==> src/rtl/rll_pkg.sv <==
// Shared types and helpers for the sequential key-locked datapath stage.
package rll_pkg;

  typedef enum logic [1:0] {
    IDLE    = 2'd0,
    LOADING = 2'd1,
    ARMED   = 2'd2,
    ERROR   = 2'd3
  } key_state_e;

  localparam logic [15:0] KEY_POLARITY_DEFAULT = 16'h0000;

  function automatic int beats(input int key_width, input int shift_w);
    return key_width / shift_w;
  endfunction

endpackage

==> src/rtl/rll_key_lock_stage_if.sv <==
// Key-load channel plus locked data channel of the key-lock stage.
interface rll_key_lock_stage_if #(
  parameter int SHIFT_W    = 1,
  parameter int DATA_WIDTH = 32
);
  logic                  key_valid;
  logic                  key_ready;
  logic [SHIFT_W-1:0]    key_data;
  logic                  key_last;
  logic                  key_clear;
  logic [DATA_WIDTH-1:0] data_in;
  logic                  data_in_valid;
  logic [DATA_WIDTH-1:0] data_out;
  logic                  data_out_valid;
  logic                  key_loaded;
  logic                  key_err;

  modport master (
    output key_valid, key_data, key_last, key_clear, data_in, data_in_valid,
    input  key_ready, data_out, data_out_valid, key_loaded, key_err
  );

  modport slave (
    input  key_valid, key_data, key_last, key_clear, data_in, data_in_valid,
    output key_ready, data_out, data_out_valid, key_loaded, key_err
  );
endinterface

==> src/rtl/rll_key_loader.sv <==
// Serial key loader: LSB-first shadow shift register, beat counter and
// atomic commit into the active key.
module rll_key_loader
  import rll_pkg::*;
#(
  parameter int KEY_WIDTH = 16,
  parameter int SHIFT_W   = 1
) (
  input  logic                 clk,
  input  logic                 rst,
  input  logic                 key_valid,
  output logic                 key_ready,
  input  logic [SHIFT_W-1:0]   key_data,
  input  logic                 key_last,
  input  logic                 key_clear,
  output logic [KEY_WIDTH-1:0] active_key,
  output logic                 key_loaded,
  output logic                 key_err
);

  localparam int BEATS = beats(KEY_WIDTH, SHIFT_W);
  localparam int CNT_W = $clog2(BEATS + 1);
  localparam logic [CNT_W-1:0] LAST_CNT = CNT_W'(BEATS - 1);

  key_state_e           state_q, state_d;
  logic [CNT_W-1:0]     cnt_q, cnt_d;
  logic [KEY_WIDTH-1:0] shadow_q, shadow_d;
  logic [KEY_WIDTH-1:0] active_q, active_d;
  logic                 loaded_q, loaded_d;
  logic                 err_q, err_d;
  logic                 beat;
  logic [KEY_WIDTH-1:0] shifted;

  // New beat enters at the top so the first beat ends up in the LSBs.
  function automatic logic [KEY_WIDTH-1:0] shift_in(
    input logic [KEY_WIDTH-1:0] sh,
    input logic [SHIFT_W-1:0]   b
  );
    logic [KEY_WIDTH-1:0] wide;
    wide = KEY_WIDTH'(b);
    return (sh >> SHIFT_W) | (wide << (KEY_WIDTH - SHIFT_W));
  endfunction

  assign key_ready  = ~rst & ((state_q == IDLE) | (state_q == LOADING));
  assign beat       = key_valid & key_ready & ~key_clear;
  assign shifted    = shift_in(shadow_q, key_data);
  assign active_key = active_q;
  assign key_loaded = loaded_q;
  assign key_err    = err_q;

  always_comb begin
    state_d  = state_q;
    cnt_d    = cnt_q;
    shadow_d = shadow_q;
    active_d = active_q;
    loaded_d = loaded_q;
    err_d    = err_q;
    if (key_clear) begin
      state_d  = IDLE;
      cnt_d    = '0;
      shadow_d = '0;
      active_d = '0;
      loaded_d = 1'b0;
      err_d    = 1'b0;
    end else if (beat) begin
      shadow_d = shifted;
      cnt_d    = cnt_q + CNT_W'(1);
      state_d  = LOADING;
      if (cnt_q == LAST_CNT) begin
        if (key_last) begin
          active_d = shifted;
          loaded_d = 1'b1;
          cnt_d    = '0;
          state_d  = ARMED;
        end else begin
          err_d   = 1'b1;
          state_d = ERROR;
        end
      end else if (key_last) begin
        err_d   = 1'b1;
        state_d = ERROR;
      end
    end
  end

  always_ff @(posedge clk) begin
    if (rst) begin
      state_q  <= IDLE;
      cnt_q    <= '0;
      shadow_q <= '0;
      active_q <= '0;
      loaded_q <= 1'b0;
      err_q    <= 1'b0;
    end else begin
      state_q  <= state_d;
      cnt_q    <= cnt_d;
      shadow_q <= shadow_d;
      active_q <= active_d;
      loaded_q <= loaded_d;
      err_q    <= err_d;
    end
  end

endmodule

==> src/rtl/rll_key_lock_stage.sv <==
// Registered XOR/XNOR key-gate stage driven by a serially loaded key.
module rll_key_lock_stage
  import rll_pkg::*;
#(
  parameter int                   KEY_WIDTH    = 16,
  parameter int                   DATA_WIDTH   = 32,
  parameter int                   SHIFT_W      = 1,
  parameter logic [KEY_WIDTH-1:0] KEY_POLARITY = KEY_WIDTH'(KEY_POLARITY_DEFAULT)
) (
  input logic                 clk,
  input logic                 rst,
  rll_key_lock_stage_if.slave bus
);

  logic [KEY_WIDTH-1:0]  active_key;
  logic [DATA_WIDTH-1:0] gated;
  logic [DATA_WIDTH-1:0] data_p1;
  logic                  vld_p1;

  rll_key_loader #(
    .KEY_WIDTH (KEY_WIDTH),
    .SHIFT_W   (SHIFT_W)
  ) u_loader (
    .clk        (clk),
    .rst        (rst),
    .key_valid  (bus.key_valid),
    .key_ready  (bus.key_ready),
    .key_data   (bus.key_data),
    .key_last   (bus.key_last),
    .key_clear  (bus.key_clear),
    .active_key (active_key),
    .key_loaded (bus.key_loaded),
    .key_err    (bus.key_err)
  );

  // Polarity 1 turns the gate into XNOR, so a zero key still scrambles it.
  for (genvar i = 0; i < DATA_WIDTH; i++) begin : g_gate
    assign gated[i] = bus.data_in[i] ^ active_key[i % KEY_WIDTH] ^ KEY_POLARITY[i % KEY_WIDTH];
  end

  // Stage p1: output flops of the locked path.
  always_ff @(posedge clk) begin
    if (rst) begin
      data_p1 <= '0;
      vld_p1  <= 1'b0;
    end else begin
      data_p1 <= gated;
      vld_p1  <= bus.data_in_valid;
    end
  end

  assign bus.data_out       = data_p1;
  assign bus.data_out_valid = vld_p1;

endmodule

==> src/flat_wrapper.sv <==
// flat-port wrapper written by rule: the top's interface ports become plain ports
module rll_key_lock_stage_flat import rll_pkg::*;
#(
  parameter int                   KEY_WIDTH    = 16,
  parameter int                   DATA_WIDTH   = 32,
  parameter int                   SHIFT_W      = 1,
  parameter logic [KEY_WIDTH-1:0] KEY_POLARITY = KEY_WIDTH'(KEY_POLARITY_DEFAULT)
)
  (clk, rst, bus_key_valid, bus_key_data, bus_key_last, bus_key_clear, bus_data_in, bus_data_in_valid, bus_key_ready, bus_data_out, bus_data_out_valid, bus_key_loaded, bus_key_err);
  rll_key_lock_stage_if #(.SHIFT_W(SHIFT_W), .DATA_WIDTH(DATA_WIDTH)) bus_i ();
  input logic clk;
  input logic rst;
  input wire logic [$bits(bus_i.key_valid)-1:0] bus_key_valid;
  input wire logic [$bits(bus_i.key_data)-1:0] bus_key_data;
  input wire logic [$bits(bus_i.key_last)-1:0] bus_key_last;
  input wire logic [$bits(bus_i.key_clear)-1:0] bus_key_clear;
  input wire logic [$bits(bus_i.data_in)-1:0] bus_data_in;
  input wire logic [$bits(bus_i.data_in_valid)-1:0] bus_data_in_valid;
  output wire logic [$bits(bus_i.key_ready)-1:0] bus_key_ready;
  output wire logic [$bits(bus_i.data_out)-1:0] bus_data_out;
  output wire logic [$bits(bus_i.data_out_valid)-1:0] bus_data_out_valid;
  output wire logic [$bits(bus_i.key_loaded)-1:0] bus_key_loaded;
  output wire logic [$bits(bus_i.key_err)-1:0] bus_key_err;
  assign bus_i.key_valid = bus_key_valid;
  assign bus_i.key_data = bus_key_data;
  assign bus_i.key_last = bus_key_last;
  assign bus_i.key_clear = bus_key_clear;
  assign bus_i.data_in = bus_data_in;
  assign bus_i.data_in_valid = bus_data_in_valid;
  assign bus_key_ready = bus_i.key_ready;
  assign bus_data_out = bus_i.data_out;
  assign bus_data_out_valid = bus_i.data_out_valid;
  assign bus_key_loaded = bus_i.key_loaded;
  assign bus_key_err = bus_i.key_err;
  rll_key_lock_stage #(.KEY_WIDTH(KEY_WIDTH), .DATA_WIDTH(DATA_WIDTH), .SHIFT_W(SHIFT_W), .KEY_POLARITY(KEY_POLARITY)) u_core (.clk(clk), .rst(rst), .bus(bus_i));
endmodule
==> config.mk <==
export PLATFORM = asap7
export DESIGN_NAME = rll_key_lock_stage_flat
export DESIGN_NICKNAME = d
export VERILOG_FILES = /design/src/rtl/rll_pkg.sv /design/src/rtl/rll_key_lock_stage_if.sv /design/src/rtl/rll_key_loader.sv /design/src/rtl/rll_key_lock_stage.sv /design/src/flat_wrapper.sv
export SDC_FILE = /design/constraint.sdc
export NUM_CORES = 1
export LEC_CHECK = 0
export ABC_AREA = 1
export BUFFER_PORTS_ARGS = -buffer_cell BUFx4_ASAP7_75t_R
export CORE_UTILIZATION = 51
export CORNER = TC
export CTS_BUF_LIST = BUFx2_ASAP7_75t_R
export CTS_CLUSTER_DIAMETER = 25
export DETAILED_ROUTE_END_ITERATION = 16
export GPL_ROUTABILITY_DRIVEN = 0
export PLACE_DENSITY = 0.79
export RECOVER_POWER = 50
export SLEW_MARGIN = 20
export SYNTH_ARGS = -nofsm -noshare
export SYNTH_HDL_FRONTEND = slang
export SYNTH_SLANG_ARGS = --single-unit
==> constraint.sdc <==
# times in ps, capacitances in fF
create_clock -name clk -period 205 [get_ports clk]
set_clock_uncertainty 10 [all_clocks]
set_input_delay 30.75 -clock clk [delete_from_list [all_inputs] [get_ports clk]]
set_output_delay 30.75 -clock clk [all_outputs]
set_load 2 [all_outputs]
==> results.tsv, run 1 <==
metric	value	unit
peakVddDrop	3.887	mV
failed_checks	setup timing	
cts_tree	done	
ios	75	
cts_sinks	72	
drv_slew	0	
layout.nets	547	
power_density	12260	nW/µm²
power	0.0007782	W
clkLatencyLatePin	64	ps
holdWs	6.384	ps
fin_crit	230.0	ps
grt_setup_unrepaired	true	
r2r_setup_slack	-13	ps
hold_viol_final	0	
first_global_vias	3372	
cts_buffer_depth	2	
hp-class	in2reg	
arrival	189	ps
insertedDiodeCount	0	
dr_wl_m3	450	µm
fin_crit_sh	112.2	%
synth_area_leaders	DFFHQNx1 (47%), AOI21x1 (12%), OA21x2 (8.8%)	
slew_headroom	85.09	%
holdPathStages	4	
worst-slew-pin-transition	47.70	ps
hold-path-endpoint	u_core.u_loader.active_key[15]	
areaGrowthSynthToFinish	40.97	%
path_max_fanout	2	
grt_pass1_wl	1414	µm
grt_max_degree	22	
ys_seq_area_share	46.63	%
drv_cap	0	
vias	3293	
syn_area	45.02	µm²
hp-start	bus_key_data	
dieHeight	11.40	µm
worstSetupStartpointType	register	
root_buffer	BUFx2	
num-fill-cells	394	
vias_per_cell	5.678	
drive_above_1_share	50.39	%
ys_types	23	
wl_per_cell	1.443	µm
grtUsageTotal	8.524	%
ff_latch_area	21.00	µm²
start_util	52.50	%
reg2reg_from	u_core.u_loader.cnt_q[0]	
ys_ff_latch	72	
core-area	85.76	µm²
wl_m2	290	µm
place_hpwl	584.8	µm
fmax	4347	MHz
synth_top_area_cell	DFFHQNx1	
drt-total-wl	837	µm
drt_iter0_drc	57	
syn_inst	335	
syn_avg_cell_area	0.1344	µm²
drc	0	
yosysWarningCount	1	
path_clk_slew	38	ps
io_buffers	74	
h-tree-depth	3	
r2r_cells	7	
rows	34	
r2r-end	u_core.u_loader.active_key[15]	
setup_viol	22	
worstPathRequired	164	ps
syn_nets	374	
critPathKind	reg2out	
multiInputGateArea	19.62	µm²
cp-end-kind	output port	
status	finished, violations left	
leakage	58.60	nW
cts_buffers	9	
die_area	129.8	µm²
synth_top_area_share	46.63	%
ant_nets	0	
die-width	11.40	µm
setup_slack	-25.04	ps
wl_m4	53	µm
grt_remaining_overflow	0	
first_pass_iters	4	
[power breakdown]
group	switching, W	internal [W]	leakage (nW)
clock network	0.000151	0.0000565	1.10
logic	0.0000622	0.0000798	41.4
registers	0.00000516	0.000423	16.1
total	0.000219	0.000559	58.6
[placed cells by master, fill, tap and decap left out]
cell	n
NAND2x2	2
AND3x1	1
OA211x2	13
INVx1	68
OAI21x1	17
BUFx2	78
NAND2x1	15
NAND3x2	1
AND2x2	3
AO21x1	10
OR2x2	1
AO22x2	1
BUFx4	45
NAND3x1	8
BUFx3	22
AOI21x1	46
BUFx4f	29
INVx3	5
INVx2	4
NOR2x2	3
OA21x2	39
NOR3x1	3
BUFx6f	11
DFFHQNx1	72
NOR2x1	14
INVx5	1
[critical path: stages, from the launching register on]
cell      delay [ps]
DFFHQNx1          59
BUFx3             24
INVx2              9
NOR2x1            11
BUFx4f            23
[cells by family after synthesis]
family | Yosys count | synth area share, %
buffers and inverters | 86 | 10.04
flip-flops | 72 | 46.63
AO/OA/AOI/OAI | 126 | 30.80
AND/OR/NAND/NOR | 51 | 12.53
[synth_stat cells, drive strengths merged]
cell    count
AND2        3
AND3        1
AO21       10
AO22        1
AOI21      46
BUF        14
DFFHQN     72
INV        72
NAND2      17
NAND3       9
NOR2       17
NOR3        3
OA21       39
OA211      13
OAI21      17
OR2         1
[what timing repair did]
item	4_1_cts	5_1_grt
gates cloned	1	0
gates resized for setup	8	28
setup endpoints to repair	25	55
pin swaps	5	11
hold buffers	68	1
setup buffers	5	2
hold endpoints to repair	35	2
[state kept, by name (all words and copies together) (netlist names)]
name,count
u_core.bus.data_out,32
u_core.bus.data_out_valid,1
u_core.u_loader.active_key,16
u_core.u_loader.cnt_q,5
u_core.u_loader.key_err,1
u_core.u_loader.key_loaded,1
u_core.u_loader.shadow_q,15
u_core.u_loader.state_q,1
[stage by stage]
| step | setup slack, ps | instances | utilization (%) | cell area, µm² | setup TNS [ps] |
|---|---|---|---|---|---|
| 2_1_floorplan | -18.26 | 335 | - | 45.21 | -409.2 |
| 3_3_place_gp | -6.923 | 488 | 65.32 | 56.02 | -111.0 |
| 3_5_place_dp | -9.660 | 488 | 65.32 | 56.02 | -169.0 |
| 4_1_cts | -25.54 | 577 | 73.24 | 62.81 | -235.3 |
| 5_1_grt | -34.26 | 580 | 74.01 | 63.47 | -417.7 |
| 6_report | -25.04 | 580 | 74.01 | 63.47 | -181.4 |
[worst max-delay path by stage]
stage | from | endpoint | slack [ps] | depth (start not counted)
2_1_floorplan | u_core.u_loader.state_q[1] | u_core.u_loader.active_key[10] | -18 | 7
3_3_place_gp | bus_key_valid | u_core.u_loader.cnt_q[3] | -7 | 6
3_5_place_dp | u_core.u_loader.cnt_q[0] | u_core.u_loader.active_key[7] | -10 | 7
6_report | u_core.u_loader.state_q[1] | bus_key_ready | -25 | 4
4_1_cts | u_core.u_loader.state_q[1] | bus_key_ready | -26 | 4
5_1_grt | u_core.u_loader.state_q[1] | bus_key_ready | -34 | 4
[area by class of cell]
type | instances | share of cell area, %
sequential | 72 | 33.08
clock inverter | 6 | 0.7122
inverter | 72 | 5.077
clock buffer | 9 | 1.034
timing repair buffer | 176 | 26.05
multi-input combinational | 177 | 30.92
tap | 68 | 3.124
[metal layers]
layer / vias to the layer above / track usage (%) / share of wire, %
M1: 1419 / - / -
M2: 1684 / 16.76 / 35
M3: 132 / 18.61 / 54
M4: 58 / 2.108 / 6.3
M5: 0 / 3.808 / 5.1
M6: 0 / 0 / 0
M7: - / 0 / 0
(Power assumes the default switching activity.)
==> run 2: changes to the inputs <==
--- a/config.mk
+++ b/config.mk
@@ -7,6 +7,7 @@
 export LEC_CHECK = 0
 export ABC_AREA = 1
 export BUFFER_PORTS_ARGS = -buffer_cell BUFx4_ASAP7_75t_R
+export CORE_ASPECT_RATIO = 0.5
 export CORE_UTILIZATION = 51
 export CORNER = TC
 export CTS_BUF_LIST = BUFx2_ASAP7_75t_R
==> run 2 against run 1 <==
Against the previous run: the flow still finishes with violations (setup timing); core utilization rose by 2.0 points; sequential share of layout area fell by 0.84 points; worst hold slack got worse by 0.94 ps; power fell by 1.6%; cell area rose by 2.6%; critical path depth did not move; die area rose by 1.8%; critical path type unchanged.
==> results.tsv, run 2 (same netlist as run 1, synthesis figures left out) <==
metric	value	unit
pwr-share-clk	24.2	%
layout.nets	565	
arrival	192	ps
cts_tree	done	
first_pass_iters	3	
holdPathStages	4	
holdWs	5.442	ps
drive_above_1_share	53.98	%
fin_crit	232.9	ps
p_int	0.0005605	W
peakVddDrop	4.414	mV
p_comb_share	19.7	%
r2r-end	u_core.u_loader.active_key[15]	
status	finished, violations left	
hold_viol_final	0	
fin_crit_sh	113.6	%
cts_buffer_depth	2	
largest_reg_flops	32	
cts_sinks	72	
path_clk_slew	36	ps
cts_buffers	9	
drc	0	
wl_m2	341	µm
drv_cap	0	
grt_remaining_overflow	0	
hp-class	in2reg	
dr_wl_m3	494	µm
worstSetupStartpointType	register	
insertedDiodeCount	0	
r2r_setup_slack	-18	ps
dieHeight	8.644	µm
multiInputGateArea	20.79	µm²
place_hpwl	652.7	µm
die-width	15.29	µm
vias	3489	
drt-total-wl	963	µm
wl_m4	81	µm
leakage	60.54	nW
fmax	4294	MHz
power	0.0007658	W
cp-end-kind	output port	
num-fill-cells	358	
rows	24	
drv_slew	0	
grt_pass1_wl	1482	µm
power_density	11760	nW/µm²
ff_latch_area	21.00	µm²
first_global_vias	3393	
grt_max_degree	21	
wl_per_cell	1.672	µm
h-tree-depth	3	
power.switching	0.0002052	W
die_area	132.1	µm²
clkLatencyLatePin	65	ps
grt_setup_unrepaired	true	
switching_share	26.80	%
path_max_fanout	2	
ant_nets	0	
io_buffers	74	
worstPathRequired	164	ps
critPathKind	reg2out	
r2r_cells	6	
p_seq_share	56.0	%
grtUsageTotal	8.873	%
start_util	52.52	%
reg2reg_from	u_core.u_loader.state_q[1]	
vias_per_cell	6.057	
hp-start	bus_key_data	
areaGrowthSynthToFinish	44.66	%
hold-path-endpoint	u_core.u_loader.active_key[15]	
slew_headroom	78.04	%
worst-slew-pin-transition	70.28	ps
core-area	85.73	µm²
setup_slack	-27.87	ps
drt_iter0_drc	47	
root_buffer	BUFx2	
failed_checks	setup timing	
layout_commonest_cell	BUFx2	
setup_viol	26	
mostFrequentLayoutCells	BUFx2 (95), DFFHQNx1 (72), INVx1 (67)	
ios	75	
run 2: cell count changes in the layout (fill, tap and decap cells not counted), sizes merged:
cell,previous run,this run
INV,78,75
BUF,185,204
run 2: timing repair:
item / 4_1_cts / 5_1_grt
hold buffers: 75 / 10
resized for setup: 16 / 24
setup buffers: 4 / 4
gates cloned: 2 / 0
setup endpoints to repair: 22 / 48
pin swaps: 6 / 9
endpoints found under the hold margin: 36 / 10
run 2: how the worst max path moves through the flow:
stage                                          start                             end  slack (ps)  cells after the start
after CTS                 u_core.u_loader.state_q[1]                   bus_key_ready         -25                      4
after global placement                 bus_key_valid        u_core.u_loader.cnt_q[3]          -2                      6
after global routing      u_core.u_loader.state_q[1]                   bus_key_ready         -38                      4
final                     u_core.u_loader.state_q[1]                   bus_key_ready         -28                      4
after detailed placement               bus_key_valid        u_core.u_loader.cnt_q[3]          -8                      6
after floorplan           u_core.u_loader.state_q[1]  u_core.u_loader.active_key[10]         -18                      7
run 2: power groups by stage:
stage               clock, W  sequential (W)  combinational [W]
floorplan                  0        0.000446          0.0000641
global placement           0        0.000446           0.000115
detailed placement         0        0.000447           0.000117
CTS                 0.000186        0.000429           0.000144
global route        0.000198        0.000429           0.000157
finish              0.000186        0.000429           0.000151
run 2: area by class of cell:
class	instances	area share, %
Sequential cell	72	32.24
Multi-Input combinational cell	177	31.92
Timing Repair Buffer	194	27.29
Inverter	72	5.015
Tap cell	48	2.149
Clock buffer	10	1.119
Clock inverter	3	0.2686
run 2: worst max-delay path, stage by stage, from the launching register on:
cell and delay [ps]:
DFFHQNx1 60, BUFx3 26, INVx3 9, NOR2x1 10, BUFx4f 21
run 2: through the flow:
stage          setup TNS (ps)  utilization [%]  worst slack (ps)  cells  instance area (µm²)
6_report               -253.2            75.97            -27.87    576                65.13
5_1_grt                -422.1            75.97            -37.58    576                65.13
4_1_cts                -159.3            73.72            -25.45    562                63.20
3_5_place_dp           -87.10            64.59            -8.451    468                55.37
3_3_place_gp           -5.534            64.59            -2.132    468                55.37
2_1_floorplan          -409.2                -            -18.26    335                45.21
run 2: metal layers:
metal / vias to the layer above / global-route usage, % / part of all wire [%]
M2: 1815 / 18.29 / 35
M4: 55 / 3.762 / 8.4
M7: - / 0 / 0
M6: 0 / 0 / 0
M1: 1446 / - / -
M3: 173 / 17.79 / 51
M5: 0 / 3.399 / 4.8
==> run 3: changes to the inputs <==
--- a/config.mk
+++ b/config.mk
@@ -7,11 +7,12 @@
 export LEC_CHECK = 0
 export ABC_AREA = 1
 export BUFFER_PORTS_ARGS = -buffer_cell BUFx4_ASAP7_75t_R
-export CORE_ASPECT_RATIO = 0.5
+export CORE_ASPECT_RATIO = 1.25
+export CORE_MARGIN = 1.2
 export CORE_UTILIZATION = 51
 export CORNER = TC
 export CTS_BUF_LIST = BUFx2_ASAP7_75t_R
-export CTS_CLUSTER_DIAMETER = 25
+export CTS_CLUSTER_DIAMETER = 8
 export DETAILED_ROUTE_END_ITERATION = 16
 export GPL_ROUTABILITY_DRIVEN = 0
 export PLACE_DENSITY = 0.79
==> run 3 against run 2 <==
Against the previous run: the flow still finishes with violations (setup timing); clock-buffer cell count rose by 1; largest cell class unchanged; global-route usage decreased by 0.79 points; die area grew 5.5%; core utilization increased by 2.2 points; maximum frequency increased by 1.4%; cell area rose by 2.4%; routed wire length shrank 3.7%.
==> results.tsv, run 3 (same netlist as run 1, synthesis figures left out) <==
metric	value	unit
worstSetupStartpointType	register	
peakVddDrop	4.072	mV
cts_sinks	72	
setup_slack	-24.65	ps
grtUsagem2	15.24	%
fmax	4355	MHz
p_comb_share	19.9	%
critPathKind	reg2out	
grt_setup_unrepaired	true	
arrival	189	ps
pre_cts_slack	-7.804	ps
failed_checks	setup timing	
mostFrequentLayoutCells	BUFx2 (105), DFFHQNx1 (72), INVx1 (67)	
first_global_vias	3374	
grt_max_degree	21	
layout.nets	579	
r2r_cells	7	
grt_remaining_overflow	0	
wl_m2	288	µm
insertedDiodeCount	0	
placed_area	56.69	µm²
cts_buffer_depth	2	
pwr-share-clk	24.9	%
hold-path-endpoint	u_core.u_loader.active_key[15]	
p_seq_share	55.3	%
root_buffer	BUFx2	
hp-start	bus_key_data	
status	finished, violations left	
dr_wl_m3	511	µm
hold_viol_final	0	
drive_above_1_share	54.70	%
cp_num_buf_inv	3	
die_area	139.4	µm²
final_cell_area	66.69	µm²
switching_share	26.74	%
layout_commonest_cell	BUFx2	
cp_top_family	flip-flops	
reg2reg_from	u_core.u_loader.cnt_q[1]	
ant_nets	0	
crit_slowest_cell	DFFHQNx1	
r2r_setup_slack	-15	ps
wl_per_cell	1.498	µm
wl_m4	78	µm
fin_setup_tns	-223.5	ps
slew_headroom	79.80	%
io_buffers	74	
grtUsageTotal	8.083	%
first_pass_iters	4	
cts_buffers	9	
cp-end-kind	output port	
drv_cap	0	
drt_iter0_drc	56	
power	0.0007757	W
grt_pass1_wl	1440	µm
drv_slew	0	
vias	3473	
path_clk_slew	33	ps
r2r-end	u_core.u_loader.active_key[15]	
holdPathStages	4	
vias_per_cell	5.611	
drt-total-wl	927	µm
dieHeight	12.90	µm
worst-slew-pin-transition	64.64	ps
cts_tree	done	
final_util	78.16	%
place_hpwl	609.4	µm
ios	75	
clkLatencyLatePin	65	ps
path_max_fanout	2	
leakage	61.66	nW
worstPathCellList	BUFx3 -> INVx2 -> NOR2x1 -> BUFx4f	
fin_crit_sh	112.0	%
core-area	85.32	µm²
worstPathRequired	164	ps
grt-busiest-layer	M3	
power.switching	0.0002074	W
largest_reg_flops	32	
p_int	0.0005682	W
hp-class	in2reg	
use_m3	17.37	%
fin_crit	229.6	ps
rows	38	
h-tree-depth	3	
drc	0	
setup_viol	29	
die-width	10.80	µm
critPathMaxStageDelay	58	ps
use_m4	3.293	%
areaGrowthSynthToFinish	48.12	%
power_density	11630	nW/µm²
start_util	52.77	%
run 3: stage by stage:
| stage | instances | hold slack [ps] |
|---|---|---|
| finish | 619 | 5.281 |
| global route | 619 | 0.6441 |
| CTS | 606 | 0.2444 |
| detailed placement | 501 | 42.94 |
| global placement | 501 | 41.72 |
| floorplan | 335 | 27.77 |
run 3: layout make-up:
class / instances / area [µm²]
multi-input combinational: 177 / 20.54
tap: 76 / 2.216
clock buffer: 11 / 0.8019
timing repair buffer: 208 / 18.72
fill: 370 / 18.63
inverter: 72 / 3.237
sequential: 72 / 21.00
clock inverter: 3 / 0.1750
run 3: repair_timing:
item	CTS	global route
setup endpoints to repair	23	45
setup buffers	5	3
endpoints found under the hold margin	35	12
hold buffers	84	10
pin swaps	5	4
cloned	2	0
resized for setup	6	21
run 3: metal layers:
layer / share of wire (%) / vias to the layer above
M1: - / 1475
M2: 31 / 1797
M3: 55 / 150
M4: 8.4 / 51
M5: 5.2 / 0
M6: 0 / 0
M7: 0 / -
run 3: worst max path at each step:
| stage | startpoint | depth (start not counted) | slack, ps | endpoint |
|---|---|---|---|---|
| 2_1_floorplan | u_core.u_loader.state_q[1] | 7 | -18 | u_core.u_loader.active_key[10] |
| 3_3_place_gp | bus_key_valid | 6 | -8 | u_core.u_loader.cnt_q[3] |
| 3_5_place_dp | bus_key_valid | 6 | -8 | u_core.u_loader.cnt_q[3] |
| 4_1_cts | u_core.u_loader.state_q[1] | 4 | -24 | bus_key_ready |
| 5_1_grt | u_core.u_loader.state_q[1] | 4 | -33 | bus_key_ready |
| 6_report | u_core.u_loader.state_q[1] | 4 | -25 | bus_key_ready |
run 3: power by group through the flow:
stage / registers, W / logic [W] / clock network, W
6_report: 0.000429 / 0.000154 / 0.000193
5_1_grt: 0.000429 / 0.000161 / 0.000208
4_1_cts: 0.000429 / 0.000146 / 0.000193
3_5_place_dp: 0.000446 / 0.000118 / 0
3_3_place_gp: 0.000446 / 0.000116 / 0
2_1_floorplan: 0.000446 / 0.0000641 / 0
run 3: worst min-delay path: stages:
cell	delay [ps]
BUFx2	15
BUFx4	26
NAND3x1	15
AOI21x1	10
